**src/rtl/spi_xfer_sequencer.sv**
```systemverilog
// SPI master transfer sequencer: shifts one DATA_W word out on MOSI while capturing MISO,
// using the baud generator's pre-edge strobes; result is presented with a one-cycle valid pulse.
module spi_xfer_sequencer #(
  parameter int DATA_W = 8
) (
  input  logic              PCLK,
  input  logic              PRESET_n,
  input  logic              mstr_i,
  input  logic              spe_i,
  input  logic [1:0]        spi_mode_i,
  input  logic              spiswai_i,
  input  logic              cpol_i,
  input  logic              cpha_i,
  input  logic              lsbfe_i,
  input  logic              send_data_i,
  input  logic [DATA_W-1:0] tx_data_i,
  input  logic              mosi_send_sclk_i,
  input  logic              mosi_send_sclk0_i,
  input  logic              miso_recieve_sclk_i,
  input  logic              miso_recieve_sclk0_i,
  input  logic              miso_i,
  output logic              ss_o,
  output logic              mosi_o,
  output logic [DATA_W-1:0] rx_data_o,
  output logic              rx_valid_o,
  output logic              tx_ready_o,
  output logic              busy_o,
  output logic              abort_o
);

  localparam int CNT_W = $clog2(DATA_W + 1);
  localparam int IDX_W = (DATA_W > 1) ? $clog2(DATA_W) : 1;
  localparam logic [CNT_W-1:0] LAST_CNT = CNT_W'(DATA_W - 1);
  localparam logic [IDX_W-1:0] LAST_IDX = IDX_W'(DATA_W - 1);

  localparam logic [1:0] ST_IDLE = 2'b00;
  localparam logic [1:0] ST_XFER = 2'b01;
  localparam logic [1:0] ST_DONE = 2'b10;

  logic [1:0]        state;
  logic [DATA_W-1:0] tx_sr;
  logic [DATA_W-1:0] rx_sr;
  logic [DATA_W-1:0] rx_next;
  logic [CNT_W-1:0]  bit_cnt;
  logic [IDX_W-1:0]  tx_idx;
  logic              lsb_q;
  logic              sel;
  logic              shift_stb;
  logic              sample_stb;
  logic              enabled;

  // Modes 1 and 2 use the alternate strobe pair from the baud generator.
  assign sel        = cpol_i ^ cpha_i;
  assign shift_stb  = sel ? mosi_send_sclk0_i    : mosi_send_sclk_i;
  assign sample_stb = sel ? miso_recieve_sclk0_i : miso_recieve_sclk_i;

  assign enabled = mstr_i & spe_i &
                   ((spi_mode_i == 2'b00) | ((spi_mode_i == 2'b01) & ~spiswai_i));

  assign tx_idx  = lsb_q ? bit_cnt[IDX_W-1:0] : (LAST_IDX - bit_cnt[IDX_W-1:0]);
  assign rx_next = lsb_q ? {miso_i, rx_sr[DATA_W-1:1]} : {rx_sr[DATA_W-2:0], miso_i};

  always_ff @(posedge PCLK or negedge PRESET_n) begin
    if (!PRESET_n) begin
      state      <= ST_IDLE;
      tx_sr      <= '0;
      rx_sr      <= '0;
      bit_cnt    <= '0;
      lsb_q      <= 1'b0;
      ss_o       <= 1'b1;
      mosi_o     <= 1'b0;
      rx_data_o  <= '0;
      rx_valid_o <= 1'b0;
      tx_ready_o <= 1'b1;
      busy_o     <= 1'b0;
      abort_o    <= 1'b0;
    end else begin
      rx_valid_o <= 1'b0;
      abort_o    <= 1'b0;
      case (state)
        ST_IDLE: begin
          if (send_data_i && enabled) begin
            state      <= ST_XFER;
            tx_sr      <= tx_data_i;
            lsb_q      <= lsbfe_i;
            bit_cnt    <= '0;
            rx_sr      <= '0;
            mosi_o     <= lsbfe_i ? tx_data_i[0] : tx_data_i[DATA_W-1];
            ss_o       <= 1'b0;
            busy_o     <= 1'b1;
            tx_ready_o <= 1'b0;
          end
        end
        ST_XFER: begin
          if (!enabled) begin
            state      <= ST_IDLE;
            abort_o    <= 1'b1;
            ss_o       <= 1'b1;
            busy_o     <= 1'b0;
            tx_ready_o <= 1'b1;
          end else begin
            if (sample_stb) begin
              rx_sr   <= rx_next;
              bit_cnt <= bit_cnt + CNT_W'(1);
              if (bit_cnt == LAST_CNT) begin
                state      <= ST_DONE;
                rx_data_o  <= rx_next;
                rx_valid_o <= 1'b1;
                ss_o       <= 1'b1;
                busy_o     <= 1'b0;
              end
            end
            // A coincident shift still uses the pre-increment bit index.
            if (shift_stb) begin
              mosi_o <= tx_sr[tx_idx];
            end
          end
        end
        ST_DONE: begin
          state      <= ST_IDLE;
          tx_ready_o <= 1'b1;
        end
        default: begin
          state      <= ST_IDLE;
          ss_o       <= 1'b1;
          busy_o     <= 1'b0;
          tx_ready_o <= 1'b1;
        end
      endcase
    end
  end

endmodule

```
**config.mk**
```make
export PLATFORM = asap7
export DESIGN_NAME = spi_xfer_sequencer
export DESIGN_NICKNAME = d
export VERILOG_FILES = /design/src/rtl/spi_xfer_sequencer.sv
export SDC_FILE = /design/constraint.sdc
export NUM_CORES = 1
export LEC_CHECK = 0
export ABC_AREA = 1
export ABC_CLOCK_PERIOD_IN_PS = 280
export BUFFER_PORTS_ARGS = -buffer_cell BUFx2_ASAP7_75t_R
export CORE_MARGIN = 1
export CORE_UTILIZATION = 36
export CORNER = BC
export CTS_BUF_LIST = BUFx16f_ASAP7_75t_R
export DETAILED_ROUTE_END_ITERATION = 10
export PLACE_DENSITY_LB_ADDON = 0.2
export SLEW_MARGIN = 20
export SYNTH_ARGS = -nofsm -noshare
export SYNTH_HDL_FRONTEND = slang
export SYNTH_SLANG_ARGS = --single-unit
```
**constraint.sdc**
```tcl
# times in ps, capacitances in fF
create_clock -name PCLK -period 280 [get_ports PCLK]
set_clock_uncertainty 15 [all_clocks]
set_input_delay 14 -clock PCLK [delete_from_list [all_inputs] [get_ports PCLK]]
set_output_delay 14 -clock PCLK [all_outputs]
set_load 2 [all_outputs]
```
Word-level counts from Yosys, hierarchy flattened
Cells that the tools add are included.
{ "totals": {"reg_bits": 37, "inputBits": 24, "output_inout_bits": 14, "wordCells": 86} }
{ "classes": {"n_addsub": 2, "n_lt_le_gt_ge": 1, "eq_ne": 11, "muxes": 42, "n_bitwise": 7, "n_reduce_logical": 11} }
{ "ops": {"columns": ["cell", "count"], "rows": [
  ["8-bit 2-to-1 mux", 4],
  ["1-bit 2-to-1 mux", 22],
  ["8-bit one-hot mux with 2 select lines", 1],
  ["4-bit AND reduction", 4],
  ["4-bit 2-to-1 mux", 3],
  ["2-bit != test, second input constant", 5],
  ["2-bit 2-to-1 mux", 4],
  ["4-bit one-hot mux with 2 select lines", 1],
  ["3-bit != test, second input constant", 2],
  ["1-bit one-hot mux with 3 select lines", 2],
  ["4-bit by 1-bit adder with 4-bit output, second input constant", 1],
  ["2-bit by 1-bit == test with 1-bit output, second input constant", 2],
  ["4-bit by 3-bit == test with 1-bit output, second input constant", 1],
  ["2-bit zero test", 2],
  ["3-bit by 4-bit less-than comparator with 1-bit output, second input constant", 1],
  ["1-bit one-hot mux with 2 select lines", 2],
  ["2-bit one-hot mux with 2 select lines", 1],
  ["2-bit AND reduction", 2],
  ["1-bit AND", 3],
  ["1-bit binary-select mux with 3-bit select", 1],
  ["3-bit 2-to-1 mux", 1],
  ["3-bit AND reduction", 1],
  ["3-bit subtractor, first input constant", 1],
  ["2-bit == test, second input constant", 1],
  ["5 further kinds", 6]
]} }

Logic depth before layout (Yosys ltp)
Gate-level depths: netlist of run 1.
{ "logic_depth": {"word_depth": 7, "mapped_depth": 9, "mapped_depth_nobuf": 8} }

Worst setup path before layout of run 1
No wires, ideal clock.
{ "synth_path": {"kind": "reg2reg", "startpoint": "register state[0]", "endpoint": "register rx_sr[6]", "setup_time_ps": 14.9, "arrival_time_ps": 181.3, "required_time_ps": 250.1, "slack_ps": 68.8, "stages_incl_launch_ff": 9, "path_buffers": 2, "period_less_slack_ps": 211.2, "cell_sequence": "DFFASRHQNx1 INVx3 NAND2x2 OR3x1 BUFx6f NAND2x2 BUFx6f NAND3x1 NAND2x2"} }
{ "synth_via": {"elab_chain_len": 3, "elab_cells_between_ends": 8, "cone_classes": "4 x eq/ne; 1 x mux; 3 x reduce/logical"} }
{ "synth_lines": {"columns": ["item", "line_no", "rtl"], "rows": [
  ["from (decl)", "40", "logic [1:0] state;"],
  ["from (signal assigned)", "65", "state <= ST_IDLE;"],
  ["from (signal assigned)", "83", "state <= ST_XFER;"],
  ["from (signal assigned)", "96", "state <= ST_IDLE;"],
  ["2-bit by 1-bit == test with 1-bit output or 2-bit zero test (tied branches)", "80", "case (state)"],
  ["2-bit != test (no line) or 2-bit nonzero test (tied branches)", null, null],
  ["4-bit AND reduction (no line)", null, null],
  ["to (signal assigned)", "103", "rx_sr <= rx_next;"],
  ["to (decl)", "42", "logic [DATA_W-1:0] rx_sr;"]
]} }
Parallel ways exist; a longest one is shown, timed or not.
A chain may end at the register's enable or synchronous reset.

Worst setup path in the final report of run 1
{ "layout_path": {"startpoint": "register state[0]", "endpoint": "register rx_sr[7]"} }
Same word-level chain as after synthesis.

==> results of run 1 <==
==> path summary, 6_finish.rpt <==
path / cells after the start / from / endpoint
max: 7 / state[0] / rx_sr[7]
min: 2 / PRESET_n / rx_data_o[3]
max reg2reg: 7 / state[0] / rx_sr[7]
min reg2reg: 1 / busy_o / busy_o
max in group asynchronous: 2 / PRESET_n / ss_o
min in group PCLK: 4 / tx_data_i[6] / tx_sr[6]
==> placed cells by master, fill, tap and decap left out, types with 3 or more instances in the layout <==
master / Yosys / routed
AND2x2: 12 / 12
AO21x1: 23 / 23
AOI21x1: 10 / 10
BUFx16f: 0 / 5
BUFx2: 5 / 59
DFFASRHQNx1: 37 / 37
INVx1: 37 / 37
INVx3: 2 / 3
NAND2x1: 53 / 53
NAND2x2: 7 / 7
NAND3x1: 12 / 12
NOR2x1: 29 / 29
OA21x2: 4 / 4
OAI21x1: 9 / 9
TIEHIx1: 1 / 37
==> repair_timing <==
item / CTS / global route
hold buffers: 22 / 0
endpoints found under the setup margin: 0 / 0
hold endpoints to repair: 46 / 0
==> flip-flops by register name, summed over array words and instances (netlist names) <==
signal      flops
ss_o            1
state           2
lsb_q           1
tx_ready_o      1
rx_sr           8
busy_o          1
rx_valid_o      1
bit_cnt         4
mosi_o          1
tx_sr           8
abort_o         1
rx_data_o       8
==> metal layers <==
layer  vias up  wire, um  track usage [%]
M7           -         0                0
M3          85       282             11.2
M1         932         -                -
M5           0        28             2.10
M2        1241       241             13.2
M4          32        38             1.50
M6           0         0                0
==> area by class of cell <==
class	count	area, um^2
Clock buffer	5	1.60
Multi-Input combinational cell	169	17.2
Fill cell	522	48.3
Tie cell	37	1.62
Sequential cell	37	14.0
Clock inverter	3	0.219
Timing Repair Buffer	61	4.53
Tap cell	70	2.04
Inverter	39	1.76
==> power breakdown <==
group | total, uW | switching (uW) | leakage [uW] | internal, uW
Combinational | 146 | 81.7 | 0.0156 | 64.3
Clock | 259 | 91.8 | 0.00178 | 167
Sequential | 183 | 17.7 | 0.00392 | 165
==> worst register-to-register path, delay by kind of cell (launching register included) <==
kind	cells	stage delay [ps]
simple gates	5	121
flops	1	51
buf+inv	2	41
==> Yosys cell counts <==
cell type    count  area [um^2]
NOR2x1          29         2.54
NOR3x1           2        0.321
NOR2x2           1        0.146
NAND2x2          7         1.02
XNOR2x2          2        0.321
NAND2x1         53         4.64
BUFx6f           3        0.437
INVx3            2        0.146
OA21x2           4        0.408
XOR2x2           2        0.321
DFFASRHQNx1     37         14.0
AOI21x1         10         1.17
NAND3x1         12         1.92
OR3x1            2        0.175
AND2x2          12         1.05
AO21x1          23         2.01
BUFx2            5        0.365
TIEHIx1          1       0.0437
INVx1           37         1.62
OR4x1            1        0.102
OAI21x1          9         1.05
==> through the flow <==
step	hold WS, ps	worst slack, ps	std cells
floorplan	-26.8	68.8	290
global placement	13.8	43.6	391
detailed placement	14.1	39.4	391
CTS	2.69	37.7	421
global route	4.19	29.4	421
finish	-12.5	37.0	421
==> kinds of logic after synthesis <==
kind of cell,Yosys count
simple gates,119
buf+inv,47
compound gates,46
flops,37
xor+xnor,4
other cells,1
==> metrics.cfg, run 1 <==
[placement]
gp_congestion=0.498
dpl_cell_area_um2=39.6
port-buffer-count=37
hpwl_um=428

[detailed_routing]
ant_nets=0
viasPerCell=5.44
drtIter0Drc=50
wl_per_cell_um=1.40
drc=0
vias=2290
wirelength_um=590
dr.pass1.iters=2

[yosys]
synth_xor_xnor_area_share_pct=1.90
synth_comb_area_leader=simple AND/OR/NAND/NOR gates
synth-compound-area-share_pct=13.7
yosysSeqAreaShare_pct=41.5
ys_types=21
synth_fa_ha_area_share_pct=0
ys_ff_latch=37
synth-simple-area-share_pct=35.2
synth_warnings=1
synth_cells=254
syn_area_um2=33.8
avgSynthCellArea_um2=0.133

[final_layout]
fin_area_um2=43.0
drive_gt1_share_pct=28.2
final_nets=374
diodes=0
syn_to_final_growth_pct=27.1
utilization_pct=47.1

[global_routing]
overflow=0
track_usage_pct=5.72
grt_pass1_wl_um=1010
first_global_vias=2277
grt_start_max_net_pins=38

[clock_network]
cts_resized=0
clk_latency_ps=31
htreeDepth=2
clk_pin_slew_ps=9
cts_sinks=37
clock_path_buffers=2
cts_tree=done
root_buffer=BUFx16f
cts_inserted_buffers=5
cts_setup_buffers=0

[worst_setup_path]
crit_top_cell=NAND2x2
critPathMaxFanout=10
startpoint_type=flip-flop
endpoint_kind=flip-flop
crit_buf_inv=2
r2r_slack_ps=37
path_delay_family=simple AND/OR/NAND/NOR gates
cp.required_ps=282
max_stage_delay_ps=51
arrival_ps=245
critical_path_class=reg -> reg
crit_path_cell_trace=INVx3 > NAND2x2 > OR3x1 > NAND2x2 > BUFx6f > NAND3x1 > NAND2x2
crit_slowest_cell=DFFASRHQNx1

[die]
start_util_pct=37.0
die_x_um=11.7
row_count=35
io-pin-count=38
die_y_um=11.7
die_area_um2=137
core-area_um2=91.3

[timing]
worst_pin_slew_ps=169
finalMaxSlewViolations=0
hold_violations=5
finalSetupViolations=0
finalCritPeriodShare_pct=86.8
period_minus_slack_ps=243
setup_tns_ps=0
rsz0062_at_grt=false
max-slew-margin-rel_pct=47.2
hold_slack_ps=-12.5
fmax_ghz=4.12

[power_and_ir_drop]
p_per_area_mw_per_mm2=13700
vdd_ir_drop_max_mv=3.52
total_leakage_power_uw=0.0213
fin_total_pwr_uw=588

[status]
violations=hold timing
status=complete, but fails checks

[hold_path]
hold_path_class=in -> async

[run]
drv_cap=0

Note: power is estimated with default switching activity, not from simulation.
==> run 2, diff against run 1 <==
--- a/config.mk
+++ b/config.mk
@@ -5,10 +5,8 @@
 export SDC_FILE = /design/constraint.sdc
 export NUM_CORES = 1
 export LEC_CHECK = 0
-export ABC_AREA = 1
 export ABC_CLOCK_PERIOD_IN_PS = 280
 export BUFFER_PORTS_ARGS = -buffer_cell BUFx2_ASAP7_75t_R
-export CORE_MARGIN = 1
 export CORE_UTILIZATION = 36
 export CORNER = BC
 export CTS_BUF_LIST = BUFx16f_ASAP7_75t_R
==> metrics.cfg, run 2 <==
[yosys]
yosysSeqAreaShare_pct=47.1  ; was 41.5%
ys_top_cells_by_area=DFFASRHQNx1 (47%), AO21x1 (7.1%), OA21x2 (5.5%), AND2x2 (4.4%), NAND2x1 (4.4%)  ; was DFFASRHQNx1 (41%), NAND2x1 (14%), NOR2x1 (7.5%), AO21x1 (5.9%), NAND3x1 (5.7%)
yosys.area.top_type=DFFASRHQNx1  ; unchanged
synth_cells=201  ; was 254
ys_types=33  ; was 21
synth-async-reset-ratio_pct=100  ; unchanged
yosysTopAreaCellShare_pct=47.1  ; was 41.5%
synth_common_cells=DFFASRHQNx1 (37), AO21x1 (24), INVx1 (20)  ; was NAND2x1 (53), DFFASRHQNx1 (37), INVx1 (37)
synth_most_common_cell=DFFASRHQNx1  ; was NAND2x1
synth_warnings=1  ; unchanged
ys_ff_latch=37  ; unchanged
syn_area_um2=29.8  ; was 33.8 um^2
yosys_most_used_dff=DFFASRHQNx1  ; unchanged
avgSynthCellArea_um2=0.148  ; was 0.133 um^2

[global_routing]
track_usage_pct=5.58  ; was 5.72%
grt_start_max_net_pins=38  ; unchanged
first_global_vias=2051  ; was 2277
overflow=0  ; unchanged
grt_pass1_wl_um=905  ; was 1010 um

[power_and_ir_drop]
vdd_ir_drop_max_mv=5.17  ; was 3.52 mV
total_leakage_power_uw=0.0191  ; was 0.0213 uW
p_per_area_mw_per_mm2=17300  ; was 13700 mW/mm^2

[timing]
finalCritPeriodShare_pct=78.1  ; was 86.8%
max-slew-margin-rel_pct=58.9  ; was 47.2%
fin_ws_ps=61.2  ; was 37.0 ps
finalSetupViolations=0  ; unchanged
rsz0062_at_grt=false  ; unchanged
hold_violations=2  ; was 5
fmax_ghz=4.57  ; was 4.12 GHz
setup_tns_ps=0  ; unchanged
period_minus_slack_ps=219  ; was 243 ps
finalMaxSlewViolations=0  ; unchanged
worst_pin_slew_ps=131  ; was 169 ps
hold_slack_ps=-2.19  ; was -12.5 ps

[placement]
dp.cells=333  ; was 391
hpwl_um=368  ; was 428 um
gp_congestion=0.522  ; was 0.498
port-buffer-count=37  ; unchanged
dp_slack_ps=64.5  ; was 39.4 ps

[final_layout]
drive_gt1_share_pct=39.5  ; was 28.2%
final_nets=319  ; was 374
final_cell_mix=BUFx2 (58), DFFASRHQNx1 (37), TIEHIx1 (37)  ; was BUFx2 (59), NAND2x1 (53), INVx1 (37), DFFASRHQNx1 (37), TIEHIx1 (37)
final_common_cell=BUFx2  ; unchanged
final-instance-count-excl-fill=362  ; was 421
syn_to_final_growth_pct=28.5  ; was 27.1%
num-fill-cells=442  ; was 522
reg.largest.list=rx_data_o: 8 flops, rx_sr: 8 flops, tx_sr: 8 flops  ; unchanged
diodes=0  ; unchanged

[worst_setup_path]
cp.required_ps=281  ; was 282 ps
endpoint_kind=flip-flop  ; unchanged
r2r_cells=6  ; was 7
critPathMaxFanout=9  ; was 10
arrival_ps=220  ; was 245 ps
startpoint_type=flip-flop  ; unchanged
critical_path_class=reg -> reg  ; unchanged

[detailed_routing]
wirelength_um=522  ; was 590 um
viasPerCell=5.73  ; was 5.44
dr.pass1.iters=3  ; was 2
vias=2075  ; was 2290
ant_nets=0  ; unchanged
drtIter0Drc=55  ; was 50
wl_per_cell_um=1.44  ; was 1.40 um
drc=0  ; unchanged

[die]
die_x_um=11.1  ; was 11.7 um
io-pin-count=38  ; unchanged
row_count=33  ; was 35
die_y_um=11.1  ; was 11.7 um
start_util_pct=37.0  ; about the same
die_area_um2=123  ; was 137 um^2
core-area_um2=80.4  ; was 91.3 um^2

[clock_network]
cts_inserted_buffers=5  ; unchanged
cts_sinks=37  ; unchanged
htreeDepth=2  ; unchanged
cts_setup_buffers=0  ; unchanged
cts_tree=done  ; unchanged
cts_resized=0  ; unchanged
clk_latency_ps=31  ; about the same
cts_hold_buffers=21  ; was 22
root_buffer=BUFx16f  ; unchanged
clk_pin_slew_ps=9  ; about the same
clock_path_buffers=2  ; unchanged

[hold_path]
hold_path_class=in -> async  ; unchanged

[status]
status=complete, but fails checks  ; unchanged
violations=hold timing  ; unchanged

[run]
drv_cap=0  ; unchanged

run 2: report_power, final:
| group | switching [uW] | internal [uW] |
|---|---|---|
| sequential | 30.2 | 183 |
| combinational | 91.7 | 99.6 |
| clock | 88.5 | 167 |
| total | 210 | 450 |
run 2: final cells by class:
class / count / area, um^2 / share of cell area, %
clock inverters: 3 / 0.219 / 0.572
inverters: 21 / 0.933 / 2.44
multi-input cells: 131 / 13.3 / 34.9
flip-flops and latches: 37 / 14.0 / 36.7
clock buffers: 5 / 1.60 / 4.19
well taps: 66 / 1.92 / 5.03
repair buffers: 62 / 4.58 / 12.0
tie cells: 37 / 1.62 / 4.23
run 2: layer usage:
metal	part of all wire, %	track usage, %	vias up	wire length, um
M7	0	0	-	0
M1	-	-	818	-
M5	3.6	1.95	0	19
M4	6.1	1.97	22	32
M3	48	10.9	72	252
M6	0	0	0	0
M2	42	12.5	1163	217
run 2: kinds of logic (layout without fill, tap and decap cells):
logic type | Yosys count | in the layout | synth area share (%)
AO/OA/AOI/OAI | 63 | 63 | 22.7
XOR/XNOR | 2 | 2 | 1.13
flip-flops | 37 | 37 | 47.1
buffers and inverters | 32 | 91 | 7.89
AND/OR/NAND/NOR | 66 | 66 | 21.0
other | 1 | 37 | 0.147
run 2: path summary, 6_finish.rpt:
check	start	end	slack (ps)
max	bit_cnt[1]	mosi_o	61
min	PRESET_n	rx_data_o[6]	-2
max reg2reg	bit_cnt[1]	mosi_o	61
min reg2reg	rx_sr[7]	rx_sr[7]	23
max in group asynchronous	PRESET_n	ss_o	191
min in group PCLK	miso_recieve_sclk0_i	state[1]	3
run 2: worst max-delay path, cell delays in order, from the launching register on:
cell,delay (ps)
DFFASRHQNx1,67
INVx1,28
OR3x1,25
AO21x1,14
OA211x2,27
AOI211x1,10
OA22x2,17
run 2: stage by stage:
stage          area, um^2  utilization (%)  power, uW
2_1_floorplan        31.3                -        375
3_3_place_gp         34.9             43.4        401
3_5_place_dp         34.9             43.4        401
4_1_cts              38.2             47.6        665
5_1_grt              38.2             47.6        682
6_report             38.2             47.6        660
==> run 3, diff against run 2 <==
--- a/config.mk
+++ b/config.mk
@@ -5,7 +5,7 @@
 export SDC_FILE = /design/constraint.sdc
 export NUM_CORES = 1
 export LEC_CHECK = 0
-export ABC_CLOCK_PERIOD_IN_PS = 280
+export ABC_CLOCK_PERIOD_IN_PS = 227
 export BUFFER_PORTS_ARGS = -buffer_cell BUFx2_ASAP7_75t_R
 export CORE_UTILIZATION = 36
 export CORNER = BC
==> constraint.sdc (replaced) <==
# times in ps, capacitances in fF
create_clock -name PCLK -period 227 [get_ports PCLK]
set_clock_uncertainty 15 [all_clocks]
set_input_delay 11.35 -clock PCLK [delete_from_list [all_inputs] [get_ports PCLK]]
set_output_delay 11.35 -clock PCLK [all_outputs]
set_load 2 [all_outputs]
==> metrics.cfg, run 3 (synthesis gave the netlist of run 2 again) <==
[status]
status=finished, final reports clean  ; was complete, but fails checks

[placement]
port-buffer-count=37  ; unchanged
dpl_cell_area_um2=35.3  ; was 34.9 um^2
hpwl_um=376  ; was 368 um
dp.cells=338  ; was 333
gp_congestion=0.541  ; was 0.522

[worst_setup_path]
crit_slowest_cell=DFFASRHQNx1  ; unchanged
startpoint_type=flip-flop  ; unchanged
r2r_slack_ps=21  ; was 61 ps
arrival_ps=208  ; was 220 ps
r2r_cells=6  ; unchanged
rr_startpoint=bit_cnt[1]  ; unchanged
r2r-end=mosi_o  ; unchanged
critPathMaxFanout=6  ; was 9
crit_path_cell_trace=INVx1 > OR3x1 > AO21x1 > OA211x2 > AOI211x1 > OA22x2  ; unchanged
critical_path_class=reg -> reg  ; unchanged
max_stage_delay_ps=58  ; was 67 ps
endpoint_kind=flip-flop  ; unchanged
cp.required_ps=229  ; was 281 ps

[detailed_routing]
drc=0  ; unchanged
drtIter0Drc=41  ; was 55
vias=2062  ; was 2075
wirelength_um=518  ; was 522 um
viasPerCell=5.62  ; was 5.73
wl_per_cell_um=1.41  ; was 1.44 um
ant_nets=0  ; unchanged
dr.pass1.iters=2  ; was 3

[final_layout]
final_nets=325  ; was 319
reg.largest.list=rx_data_o: 8 flops, rx_sr: 8 flops, tx_sr: 8 flops  ; unchanged
drive_gt1_share_pct=40.2  ; was 39.5%
final-instance-count-excl-fill=367  ; was 362
num-fill-cells=440  ; was 442
final_cell_mix=BUFx2 (59), DFFASRHQNx1 (37), TIEHIx1 (37)  ; was BUFx2 (58), DFFASRHQNx1 (37), TIEHIx1 (37)
utilization_pct=48.1  ; was 47.6%
final_common_cell=BUFx2  ; unchanged
syn_to_final_growth_pct=29.8  ; was 28.5%
fin_area_um2=38.6  ; was 38.2 um^2
diodes=0  ; unchanged

[global_routing]
grt_start_max_net_pins=38  ; unchanged
first_global_vias=2002  ; was 2051
track_usage_pct=5.52  ; was 5.58%
overflow=0  ; unchanged
grt_pass1_wl_um=892  ; was 905 um

[timing]
max-slew-margin-rel_pct=61.0  ; was 58.9%
finalCritPeriodShare_pct=90.9  ; was 78.1%
rsz0062_at_grt=false  ; unchanged
period_minus_slack_ps=206  ; was 219 ps
fmax_ghz=4.85  ; was 4.57 GHz
finalSetupViolations=0  ; unchanged
worst_pin_slew_ps=125  ; was 131 ps
hold_violations=0  ; was 2
finalMaxSlewViolations=0  ; unchanged
setup_tns_ps=0  ; unchanged

[clock_network]
cts_sinks=37  ; unchanged
clk_pin_slew_ps=9  ; about the same
cts_inserted_buffers=5  ; unchanged
clk_latency_ps=31  ; about the same
htreeDepth=2  ; unchanged
cts_tree=done  ; unchanged
root_buffer=BUFx16f  ; unchanged
clock_path_buffers=2  ; unchanged
cts_resized=0  ; unchanged
cts_setup_buffers=0  ; unchanged

[die]
die_y_um=11.1  ; unchanged
die_area_um2=123  ; unchanged
io-pin-count=38  ; unchanged
die_x_um=11.1  ; unchanged
start_util_pct=37.0  ; unchanged
row_count=33  ; unchanged
core-area_um2=80.4  ; unchanged

[power_and_ir_drop]
p_per_area_mw_per_mm2=20900  ; was 17300 mW/mm^2
total_leakage_power_uw=0.0196  ; was 0.0191 uW
vdd_ir_drop_max_mv=7.32  ; was 5.17 mV

[hold_path]
hold_path_class=in -> async  ; unchanged

[run]
drv_cap=0  ; unchanged

-- run 3: changes by cell type in the layout (fill, tap and decap cells not counted), sizes merged --
cell	change
BUF	+6
INV	-1
-- run 3: per-stage QoR --
stage                     setup WS [ps]  total power, uW  hold WS (ps)
after floorplan                    24.3              463         -29.4
after global placement             23.0              500          11.1
after detailed placement           22.0              500          11.2
final                              20.7              807         0.280
after CTS                          22.3              812         0.663
after global routing               16.6              833         0.984
-- run 3: final cells by class --
type / instances / area, um^2 / share of cell area (%)
clock buffers: 5 / 1.60 / 4.15
clock inverters: 2 / 0.102 / 0.264
inverters: 21 / 0.933 / 2.42
multi-input cells: 131 / 13.3 / 34.5
flip-flops and latches: 37 / 14.0 / 36.3
well taps: 66 / 1.92 / 4.98
tie cells: 37 / 1.62 / 4.19
repair buffers: 68 / 5.09 / 13.2
-- run 3: report_power, final --
part           internal [uW]  switching (uW)
logic                    128             118
clock network            202            99.7
registers                226            32.9
-- run 3: critical path: cells and delay by family, from the launching register on --
kind | cells | cell delay (ps)
compound gates | 4 | 69
flops | 1 | 58
buf+inv | 1 | 25
simple gates | 1 | 24
-- run 3: repair_timing --
action | CTS | global route
endpoints found under the hold margin | 48 | 0
setup endpoints to repair | 0 | 0
hold buffers | 22 | 0
-- run 3: how the worst max path moves through the flow --
| stage | slack [ps] | from | to | depth (start not counted) |
|---|---|---|---|---|
| floorplan | 24 | state[0] | rx_data_o[0] | 7 |
| global placement | 23 | bit_cnt[2] | mosi_o | 6 |
| detailed placement | 22 | bit_cnt[2] | mosi_o | 6 |
| CTS | 22 | bit_cnt[2] | mosi_o | 6 |
| global route | 17 | bit_cnt[2] | mosi_o | 6 |
| finish | 21 | bit_cnt[1] | mosi_o | 6 |
-- run 3: metal layers --
| metal | wire, um | GRT usage, % | vias to the layer above |
|---|---|---|---|
| M7 | 0 | 0 | - |
| M6 | 0 | 0 | 0 |
| M5 | 19 | 1.88 | 0 |
| M4 | 36 | 2.10 | 22 |
| M3 | 248 | 10.5 | 86 |
| M2 | 213 | 12.6 | 1125 |
| M1 | - | - | 829 |
